==> config.mk <==
export PLATFORM = ihp-sg13g2
export DESIGN_NAME = usb_rx_bank_ctrl
export DESIGN_NICKNAME = d
export VERILOG_FILES = /design/src/rtl/usb_rx_bank_ctrl.sv
export SDC_FILE = /design/constraint.sdc
export NUM_CORES = 1
export LEC_CHECK = 0
export ABC_AREA = 1
export BUFFER_PORTS_ARGS = -buffer_cell sg13g2_buf_4
export CAP_MARGIN = 5
export CELL_PAD_IN_SITES_DETAIL_PLACEMENT = 1
export CELL_PAD_IN_SITES_GLOBAL_PLACEMENT = 1
export CORE_MARGIN = 25
export CORE_UTILIZATION = 46
export DETAILED_ROUTE_END_ITERATION = 8
export PLACE_DENSITY = 0.95
export REMOVE_ABC_BUFFERS = 1
export SYNTH_ARGS = -nofsm -noshare
export SYNTH_HDL_FRONTEND = slang
export SYNTH_SLANG_ARGS = --single-unit
==> constraint.sdc <==
create_clock -name clock48 -period 3.1 [get_ports clock48]
set_input_delay 0.31 -clock clock48 [delete_from_list [all_inputs] [get_ports clock48]]
set_output_delay 0.31 -clock clock48 [all_outputs]
set_load 0.02 [all_outputs]
==> src/rtl/usb_rx_bank_ctrl.sv <==
// usb_rx_bank_ctrl: ping-pong receive buffer banks between the USB receiver and the core
module usb_rx_bank_ctrl #(
    parameter int BANK_WORDS = 128,
    parameter int DROP_W     = 8
) (
    input  logic                          clock48,
    input  logic                          reset,
    input  logic                          rx_start,
    input  logic                          rx_word_valid,
    input  logic [31:0]                   rx_word,
    input  logic                          rx_eop,
    input  logic                          rx_error,
    output logic                          rx_accept,
    output logic                          mem_we,
    output logic [$clog2(BANK_WORDS):0]   mem_addr,
    output logic [31:0]                   mem_wdata,
    output logic                          irq,
    output logic                          cpu_bank,
    output logic [$clog2(BANK_WORDS):0]   cpu_length,
    input  logic                          cpu_ack,
    output logic [DROP_W-1:0]             drop_count
);
    localparam int AW = $clog2(BANK_WORDS);
    localparam int IW = AW + 1;
    typedef enum logic [1:0] {W_IDLE, W_RECV, W_DISCARD} wstate_t;
    wstate_t           state_q, state_d;
    logic [IW-1:0]     idx_q, idx_d;
    logic              wr_bank_q, wr_bank_d;
    logic              rd_bank_q, rd_bank_d;
    logic [1:0]        count_q, count_d;
    logic [IW-1:0]     len_q [2];
    logic [IW-1:0]     len_d [2];
    logic [DROP_W-1:0] drop_count_q, drop_count_d;
    logic              irq_q, irq_d;
    logic              mem_we_q, mem_we_d;
    logic [IW-1:0]     mem_addr_q, mem_addr_d;
    logic [31:0]       mem_wdata_q, mem_wdata_d;
    logic              commit, drop_inc, ack_eff;
    assign rx_accept  = count_q != 2'd2;
    assign mem_we     = mem_we_q;
    assign mem_addr   = mem_addr_q;
    assign mem_wdata  = mem_wdata_q;
    assign irq        = irq_q;
    assign cpu_bank   = rd_bank_q;
    assign cpu_length = len_q[rd_bank_q];
    assign drop_count = drop_count_q;
    // writer FSM, bank queue bookkeeping and registered memory write port
    always_comb begin
        state_d     = state_q;
        idx_d       = idx_q;
        len_d       = len_q;
        mem_we_d    = 1'b0;
        mem_addr_d  = mem_addr_q;
        mem_wdata_d = mem_wdata_q;
        commit      = 1'b0;
        drop_inc    = 1'b0;
        case (state_q)
            W_IDLE: begin
                if (rx_start) begin
                    state_d  = rx_accept ? W_RECV : W_DISCARD;
                    idx_d    = '0;
                    drop_inc = !rx_accept;
                end
            end
            W_RECV: begin
                if (rx_error) begin
                    state_d = W_IDLE;
                end else if (rx_start) begin
                    idx_d = '0;
                end else if (rx_word_valid && idx_q == IW'(BANK_WORDS)) begin
                    drop_inc = 1'b1;
                    state_d  = rx_eop ? W_IDLE : W_DISCARD;
                end else begin
                    if (rx_word_valid) begin
                        mem_we_d    = 1'b1;
                        mem_addr_d  = {wr_bank_q, idx_q[AW-1:0]};
                        mem_wdata_d = rx_word;
                        idx_d       = idx_q + 1'b1;
                    end
                    if (rx_eop) begin
                        commit  = 1'b1;
                        state_d = W_IDLE;
                    end
                end
            end
            W_DISCARD: begin
                if (rx_error) begin
                    state_d = W_IDLE;
                end else if (rx_start) begin
                    state_d  = rx_accept ? W_RECV : W_DISCARD;
                    idx_d    = '0;
                    drop_inc = !rx_accept;
                end else if (rx_eop) begin
                    state_d = W_IDLE;
                end
            end
            default: state_d = W_IDLE;
        endcase
        if (commit) len_d[wr_bank_q] = idx_d;
        ack_eff      = cpu_ack && count_q != 2'd0;
        wr_bank_d    = wr_bank_q ^ commit;
        rd_bank_d    = rd_bank_q ^ ack_eff;
        count_d      = count_q + {1'b0, commit} - {1'b0, ack_eff};
        drop_count_d = (drop_inc && !(&drop_count_q)) ? drop_count_q + 1'b1 : drop_count_q;
        irq_d        = count_q != 2'd0;
    end
    // state registers, all cleared asynchronously
    always_ff @(posedge clock48 or posedge reset) begin
        if (reset) begin
            state_q      <= W_IDLE;
            idx_q        <= '0;
            wr_bank_q    <= 1'b0;
            rd_bank_q    <= 1'b0;
            count_q      <= '0;
            len_q        <= '{default: '0};
            drop_count_q <= '0;
            irq_q        <= 1'b0;
            mem_we_q     <= 1'b0;
            mem_addr_q   <= '0;
            mem_wdata_q  <= '0;
        end else begin
            state_q      <= state_d;
            idx_q        <= idx_d;
            wr_bank_q    <= wr_bank_d;
            rd_bank_q    <= rd_bank_d;
            count_q      <= count_d;
            len_q        <= len_d;
            drop_count_q <= drop_count_d;
            irq_q        <= irq_d;
            mem_we_q     <= mem_we_d;
            mem_addr_q   <= mem_addr_d;
            mem_wdata_q  <= mem_wdata_d;
        end
    end
endmodule

==> results.cfg, run 1 <==
[worst_setup_path]
cp_cell_sequence = inv_1, and3_1, nand3_1, nand2_1, nor3_2, buf_1, buf_1, buf_1, mux2_1
crit_required_ps = 3320
r2r_slack_ps = 1330
crit_path_start_kind = flop
r2r-start = idx_q[0]
path_class = reg -> reg
max_stage_delay_ps = 250
worst_r2r_endpoint = mem_wdata[15]
path_max_fanout = 8
crit_path_frequent_cell = buf_1
cp_slowest_cell = buf_1
rr_worst_depth = 9
cp.arrival_ps = 1980
crit_path_end_kind = flop

[detailed_routing]
firstDrtPassIters = 4
vias_per_cell = 6.09
wl_per_cell_um = 33.2
drt-total-wl_um = 15700
metal2_length_um = 7880
drc = 0
drt_iter0_drc = 102
dr_wl_metal4_um = 324
route.metal3.wl_um = 7480
ant_nets = 0
vias = 2881

[timing]
tns_ps = 0
finalCritPeriodShare_pct = 57.0
slew_violations = 0
drv_fanout = 1
skew_ps = 3.29
grt_setup_unrepaired = false
finalHoldViolCount = 0
worst_pin_slew_ps = 274
min_period_ps = 1770
setup_violations = 0
relSlewSlack_pct = 89.1
fmax_mhz = 566
hold_slack_ps = 167

[min_path]
hold_end = mem_wdata[21]
min_path_type = in -> reg
hold_path_startpoint = rx_word[21]
min_path_cells = 2

[clocking]
cts_sinks = 80
cts.htree.levels = 4
cts_made_buffers = 17
clock_latency_ps = 330
clockBufferDepth = 2
cts_resized = 0
ctsHoldBuffers = 0
cts.clk_slew.worst_paths_ps = 30
clockRootBuffer = buf_4
cts_tree = done
postCtsSetupBuffers = 0

[synth]
synthMostInstantiatedCell = dfrbpq_1
synth_top_area_share_pct = 59.7
syn_avg_cell_area_um2 = 19.1
synthMuxAreaShare_pct = 11.1
synth_area_leader_cell = dfrbpq_1
synth_area_mm2 = 0.00656
syn_inst = 344
ys_seq_area_share_pct = 59.7
synthTopCellsByArea = dfrbpq_1 60%, mux2_1 11%, nand2_1 6.9%
ys_ff_latch = 80
synth_compound_gate_area_share_pct = 5.50
synthXorXnorAreaFrac_pct = 2.21
synth_common_cells = 80 x dfrbpq_1, 62 x nand2_1, 40 x mux2_1, 31 x inv_1, 23 x nor2_1
synth_cell_type_count = 30
synth_comb_area_leader = simple AND/OR/NAND/NOR gates
ys_warn_count = 1
yosys.area_share.simple_pct = 17.0
ys.flop_type = dfrbpq_1

[pwr]
power.share.combinational_pct = 29.6
power.total_mw = 3.87
power.density_mw_per_mm2 = 458
leakage_nw = 360
irDropWorstVdd_v = 0.00828
p_sw_share_pct = 26.2
clockPowerShare_pct = 16.8
p_switching_mw = 1.01
p_int_mw = 2.85
seq_power_share_pct = 53.7

[floorplanning]
io_pins = 99
die_area_mm2 = 0.0287
dieWidth_um = 169
start_util_pct = 47.2
die_h_um = 169
tap_cells = 0
core-area_mm2 = 0.0139
rows = 31

[placed_design]
place_inst = 456
place_hpwl_um = 12600
gp_congestion = 0.615
io_buffers = 98

[status]
violations = fanout limit
status = finished, violations left

[layout]
syn_to_final_growth_pct = 28.7
drive_gt1_share_pct = 28.3
fin_cells = 473
fin_nets = 514
antenna_cells = 0

[grt]
antenna_found_initial = 0
grt_max_degree = 17
grt_remaining_overflow = 0
first_global_vias = 3155
grt_usage_pct = 7.50
grt_pass1_wl_um = 23600

[job]
maxCapViolCount = 0
==> worst max path at each step <==
stage	start	endpoint	slack, ps	cells after the start
CTS	idx_q[0]	mem_wdata[24]	1350	9
finish	idx_q[0]	mem_wdata[15]	1330	9
global placement	rx_word_valid	mem_wdata[12]	1450	10
floorplan	rx_word_valid	mem_wdata[0]	1100	6
global route	idx_q[0]	mem_wdata[15]	1200	9
detailed placement	rx_word_valid	mem_wdata[15]	1310	10
==> state kept, by name, indices dropped and copies added, names as in the netlist <==
| register | count |
|---|---|
| irq | 1 |
| cpu_bank | 1 |
| mem_we | 1 |
| mem_wdata | 32 |
| idx_q | 8 |
| count_q | 2 |
| state_q | 2 |
| len_q | 16 |
| wr_bank_q | 1 |
| drop_count | 8 |
| mem_addr | 8 |
==> cells in the final DEF (no fill, tap or decap), drive strengths merged <==
| master | netlist | final |
|---|---|---|
| dfrbpq | 80 | 80 |
| nand3 | 15 | 15 |
| nand2b | 2 | 2 |
| o21ai | 19 | 19 |
| inv | 34 | 34 |
| and3 | 2 | 2 |
| nand3b | 1 | 1 |
| and2 | 2 | 2 |
| nor2b | 4 | 4 |
| xnor2 | 7 | 7 |
| nand2 | 71 | 71 |
| nor2 | 26 | 26 |
| nand4 | 4 | 4 |
| a22oi | 2 | 2 |
| a21oi | 17 | 17 |
| xor2 | 3 | 3 |
| a21o | 1 | 1 |
| buf | 8 | 137 |
| nor3 | 4 | 4 |
| mux2 | 40 | 40 |
| nor4 | 2 | 2 |
==> logic make-up (layout without fill, tap and decap cells) <==
kind of cell / after synthesis / count (layout)
AOI/OAI and AO/OA: 39 / 39
and+or+nand+nor: 133 / 133
muxes: 40 / 40
buffers and inverters: 42 / 171
DFF: 80 / 80
xor gates and xnor gates: 10 / 10
==> routing by layer <==
layer / global-route usage, % / vias to the layer above / part of all wire (%)
Metal3: 12.2 / 52 / 48
Metal1: - / 1462 / -
Metal2: 18.4 / 1367 / 50
Metal5: 0 / - / 0
Metal4: 0.0945 / 0 / 2.1
==> worst max-delay path: cells and delay by family (launching register included) <==
family / cells / cell delay (ps)
muxes: 1 / 200
DFF: 1 / 210
buffers and inverters: 4 / 770
and+or+nand+nor: 4 / 480
==> power groups by stage <==
stage	logic [mW]	registers, mW	clock network [mW]
after global routing	1.24	2.11	0.707
after global placement	1.10	2.07	0
after detailed placement	1.15	2.09	0
after CTS	1.16	2.08	0.663
final	1.14	2.08	0.649
after floorplan	0.408	2.21	0
==> through the flow <==
step	utilization (%)	worst slack [ps]	instance area, um^2
after global routing	60.8	1200	8440
final	60.8	1330	8440
after detailed placement	57.9	1310	8050
after global placement	57.9	1450	8050
after floorplan	-	1100	6470
after CTS	60.8	1350	8440
==> layout make-up <==
cell class	instances	area, um^2
fill	840	5450
sequential	80	3920
multi-input combinational	222	2350
timing repair buffer	120	1580
clock buffer	17	392
inverter	34	198
(Power assumes the default switching activity.)
==> inputs of run 2 (changes only) <==
CORE_UTILIZATION = 43   (was 46)
PLACE_DENSITY = 0.91   (was 0.95)
clock period = 1.75 ns   (was 3.1 ns; I/O delays follow)
==> run 2 against run 1 <==
  * The flow still finishes with violations (fanout limit)
  * Final cell count up 1.3%
  * Routed wire length is 8.0% lower
  * Hold slack lost 140 ps
  * Power increased by 75%
  * Via count is 2.3% lower
  * Critical path depth increased by 1
  * Non-clock buffer count grew 6
  * Count of clock-buffer cells in the layout unchanged
==> results.cfg, run 2 (synthesis results as in run 1) <==
[grt]
grt_max_degree = 17
grt_remaining_overflow = 0
grt_usage_pct = 6.48
antenna_found_initial = 0
grt_pass1_wl_um = 22000
first_global_vias = 3064

[placed_design]
io_buffers = 98
place_hpwl_um = 11800
placed_area_mm2 = 0.00808
gp_congestion = 0.574

[clocking]
cts.htree.levels = 4
cts_resized = 0
cts_made_buffers = 17
cts.clk_slew.worst_paths_ps = 40
cts_sinks = 80
clock_latency_ps = 340
postCtsSetupBuffers = 0
clockRootBuffer = buf_4
clockBufferDepth = 2
cts_tree = done

[layout]
drive_gt1_share_pct = 28.8
finish.utilization_pct = 57.3
num-fill-cells = 919
syn_to_final_growth_pct = 29.7
design_area_mm2 = 0.00851
antenna_cells = 0
largest_register_ffs = 32
layout_common_cells = 99 x buf_4, 80 x dfrbpq_1, 62 x nand2_1
fin_nets = 520
layout_commonest_cell = buf_4

[timing]
slew_violations = 0
drv_fanout = 1
worst_pin_slew_ps = 247
setup_violations = 0
min_period_ps = 1480
hold_slack_ps = 29.4
finalCritPeriodShare_pct = 84.8
finalHoldViolCount = 0
relSlewSlack_pct = 90.1
skew_ps = 6.17
fmax_mhz = 674
grt_setup_unrepaired = false

[detailed_routing]
wl_per_cell_um = 30.1
drc = 0
route.metal3.wl_um = 6230
drt_iter0_drc = 171
metal2_length_um = 7940
firstDrtPassIters = 4
vias = 2816
drt-total-wl_um = 14400
vias_per_cell = 5.88
ant_nets = 0
dr_wl_metal4_um = 247

[worst_setup_path]
worst_r2r_endpoint = len_q[7]
crit_required_ps = 1960
path_class = reg -> reg
crit_path_end_kind = flop
crit_path_start_kind = flop
r2r_slack_ps = 270
r2r-start = state_q[0]
rr_worst_depth = 10
path_max_fanout = 7
cp.arrival_ps = 1700

[floorplanning]
dieWidth_um = 174
die_h_um = 174
core-area_mm2 = 0.0149
die_area_mm2 = 0.0301
rows = 32
start_util_pct = 44.1
io_pins = 99
tap_cells = 0

[pwr]
p_sw_share_pct = 25.4
leakage_nw = 419
irDropWorstVdd_v = 0.0116
clockPowerShare_pct = 16.9
p_switching_mw = 1.72
power.share.combinational_pct = 29.2
power.density_mw_per_mm2 = 797
p_int_mw = 5.06
seq_power_share_pct = 53.9

[min_path]
hold_path_startpoint = rx_word[3]
hold_end = mem_wdata[3]
min_path_type = in -> reg
min_path_cells = 2

[status]
violations = fanout limit
status = finished, violations left

[job]
maxCapViolCount = 0
run 2: changes by cell type in the layout (fill, tap and decap cells not counted):
cell and delta:
buf_2 +4, dlygate4sd3_1 +2
run 2: cell type report:
class	count	area, um^2	share of cell area (%)
flip-flops and latches	80	3920	46.1
inverters	34	198	2.32
clock buffers	17	392	4.61
multi-input cells	222	2350	27.6
repair buffers	126	1650	19.4
run 2: per-stage QoR:
stage / cells / setup slack, ps / TNS (ps) / power [mW]
2_1_floorplan: 336 / -183 / -8430 / 4.63
3_3_place_gp: 460 / 333 / 0 / 5.60
3_5_place_dp: 460 / 265 / 0 / 5.69
4_1_cts: 477 / 248 / 0 / 6.86
5_1_grt: 479 / 136 / 0 / 7.10
6_report: 479 / 267 / 0 / 6.79
run 2: layer usage:
layer   vias up  part of all wire [%]  track usage (%)
Metal5        -                  0.12                0
Metal4        3                   1.7            0.305
Metal3       35                    43             10.0
Metal2     1302                    55             16.4
Metal1     1476                     -                -
run 2: power by group through the flow:
stage / logic, mW / clock network, mW / registers, mW
final: 1.98 / 1.14 / 3.66
after global routing: 2.15 / 1.24 / 3.71
after CTS: 2.03 / 1.16 / 3.66
after detailed placement: 2.00 / 0 / 3.68
after global placement: 1.95 / 0 / 3.66
after floorplan: 0.723 / 0 / 3.91
run 2: timing repair:
| item | in CTS | in global routing |
|---|---|---|
| setup endpoints to repair | 0 | 0 |
| endpoints found under the hold margin | 0 | 2 |
| hold buffers | 0 | 2 |
run 2: how the worst max path moves through the flow:
stage | start | endpoint | slack, ps | cells past startpoint
floorplan | idx_q[0] | mem_wdata[0] | -180 | 6
global placement | idx_q[0] | mem_wdata[22] | 330 | 8
detailed placement | idx_q[0] | mem_wdata[5] | 260 | 8
CTS | idx_q[0] | mem_wdata[5] | 250 | 8
global route | idx_q[0] | mem_wdata[5] | 140 | 8
finish | state_q[0] | len_q[7] | 270 | 10
run 2: worst max-delay path, stage by stage, from the launching register on:
cell      delay (ps)
dfrbpq_1         240
inv_4             50
nor2_2           110
nand2_2           90
nor2b_2           70
nand3_1          220
nor2_2           250
buf_1            170
inv_1             70
nand2_1           40
nand2_1           60
==> inputs of run 3 (changes only) <==
CORE_UTILIZATION = 39   (was 43)
PLACE_DENSITY = 0.87   (was 0.91)
clock period = 1.3 ns   (was 1.75 ns; I/O delays follow)
==> run 3 against run 2 <==
  * The run still ends with fanout limit unresolved
  * First-iteration DRC count shrank 12%
  * Register-to-register slack lost 250 ps
  * Count of clock-buffer cells in the layout is the same
==> results.cfg, run 3 (synthesis results as in run 1) <==
[status]
status = finished, violations left
violations = fanout limit

[clocking]
cts.clk_slew.worst_paths_ps = 30
cts.htree.levels = 4
cts_tree = done
cts_sinks = 80
cts_made_buffers = 17
clockRootBuffer = buf_4
clockBufferDepth = 2
clock_latency_ps = 340

[worst_setup_path]
crit_required_ps = 1510
rr_worst_depth = 11
cp_slowest_cell = dfrbpq_2
path_max_fanout = 7
r2r-start = state_q[0]
cp_top_family = simple AND/OR/NAND/NOR gates
cp.arrival_ps = 1490
cp_cell_sequence = inv_4, nor2_2, inv_2, nor2_2, nand4_1, nand2_1, nand2_2, nand2_2, nand2_2, nand2_1, nand2_1
path_class = reg -> reg
path_depth = 11
r2r_slack_ps = 20
crit_path_start_kind = flop
worst_r2r_endpoint = drop_count[2]
worst-path-buf-inv = 2
max_stage_delay_ps = 210
crit_path_end_kind = flop

[grt]
grt_pass1_wl_um = 27300
grt_remaining_overflow = 0
antenna_found_initial = 0
grt_max_degree = 17
first_global_vias = 3418
grt_usage_pct = 7.86

[pwr]
seq_power_share_pct = 51.5
p_int_mw = 6.98
p_switching_mw = 2.68
power.share.combinational_pct = 31.8
p_sw_share_pct = 27.7
power.density_mw_per_mm2 = 1030
irDropWorstVdd_v = 0.0153
clockPowerShare_pct = 16.6
leakage_nw = 442

[placed_design]
place_hpwl_um = 12300
io_buffers = 98
place_inst = 476
gp_congestion = 0.570

[detailed_routing]
vias = 3349
highest_layer = Metal5
drt_iter0_drc = 151
firstDrtPassIters = 4
ant_nets = 0
drc = 0
route.metal3.wl_um = 8340
vias_per_cell = 6.20
metal2_length_um = 10900
dr_wl_metal4_um = 796
drt-total-wl_um = 20100
wl_per_cell_um = 37.2

[layout]
num-fill-cells = 1001
layout_common_cells = 102 x buf_4, 77 x dfrbpq_1, 51 x nand2_1
fin_nets = 581
drive_gt1_share_pct = 31.9
fin_cells = 540
syn_to_final_growth_pct = 43.4
layout_commonest_cell = buf_4
antenna_cells = 0
finish.utilization_pct = 58.4
largest_register_ffs = 32

[timing]
tns_ps = 0
relSlewSlack_pct = 90.0
min_period_ps = 1280
grt_setup_unrepaired = true
worst_pin_slew_ps = 250
setup_violations = 0
skew_ps = 9.19
drv_fanout = 1
finalHoldViolCount = 0
finalCritPeriodShare_pct = 98.7
slew_violations = 0
fmax_mhz = 779

[floorplanning]
die_area_mm2 = 0.0323
die_h_um = 180
core-area_mm2 = 0.0161
start_util_pct = 40.7
dieWidth_um = 180
tap_cells = 0
io_pins = 99
rows = 33

[min_path]
hold_path_startpoint = rx_word[10]
min_path_cells = 2
hold_end = mem_wdata[10]
min_path_type = in -> reg

[job]
maxCapViolCount = 0
==> run 3: timing repair <==
action                                  in CTS  in global routing
hold endpoints to repair                    31                  0
endpoints found under the setup margin      10                 60
resized for setup                            2                 24
pin swaps                                    0                 13
hold buffers                                31                  0
setup buffers                                0                 16
==> run 3: area by class of cell <==
| type | instances | area, um^2 | share of cell area (%) |
|---|---|---|---|
| clock buffers | 17 | 392 | 4.17 |
| flip-flops and latches | 80 | 3920 | 41.7 |
| multi-input cells | 222 | 2400 | 25.5 |
| repair buffers | 187 | 2490 | 26.4 |
| inverters | 34 | 205 | 2.18 |
==> run 3: power groups by stage <==
stage / clock [mW] / combinational [mW] / sequential [mW]
final: 1.61 / 3.07 / 4.98
after global routing: 1.71 / 3.31 / 5.04
after CTS: 1.58 / 2.90 / 4.91
after detailed placement: 0 / 2.80 / 4.94
after global placement: 0 / 2.73 / 4.90
after floorplan: 0 / 0.973 / 5.26
==> run 3: worst max path at each step <==
| stage | startpoint | endpoint | slack (ps) |
|---|---|---|---|
| floorplan | idx_q[0] | mem_wdata[0] | -630 |
| global placement | state_q[0] | len_q[14] | 50 |
| detailed placement | drop_count[1] | drop_count[5] | 10 |
| CTS | drop_count[1] | drop_count[5] | 10 |
| global route | state_q[0] | drop_count[6] | -80 |
| finish | state_q[0] | drop_count[2] | 20 |
==> run 3: worst reg2reg max path, stage by stage (launching register included) <==
cell and delay, ps:
dfrbpq_2 210, inv_4 40, nor2_2 110, inv_2 60, nor2_2 60, nand4_1 140, nand2_1 80, nand2_2 70
nand2_2 80, nand2_2 170, nand2_1 70, nand2_1 80
==> run 3: per-layer routing <==
metal   GRT usage, %  vias up
Metal1             -     1602
Metal2          20.6     1635
Metal3          11.8      109
Metal4        0.0283        3
Metal5             0        -
==> run 3: metrics by stage <==
step                area, um^2  total power [mW]  worst slack (ps)  hold slack [ps]
finish                    9410              9.66              16.4             37.2
global route              9410              10.1             -84.7             11.9
CTS                       9200              9.39              12.0             12.5
detailed placement        8300              7.74              14.3              295
global placement          8300              7.63              49.1              286
floorplan                 6470              6.23              -633              259
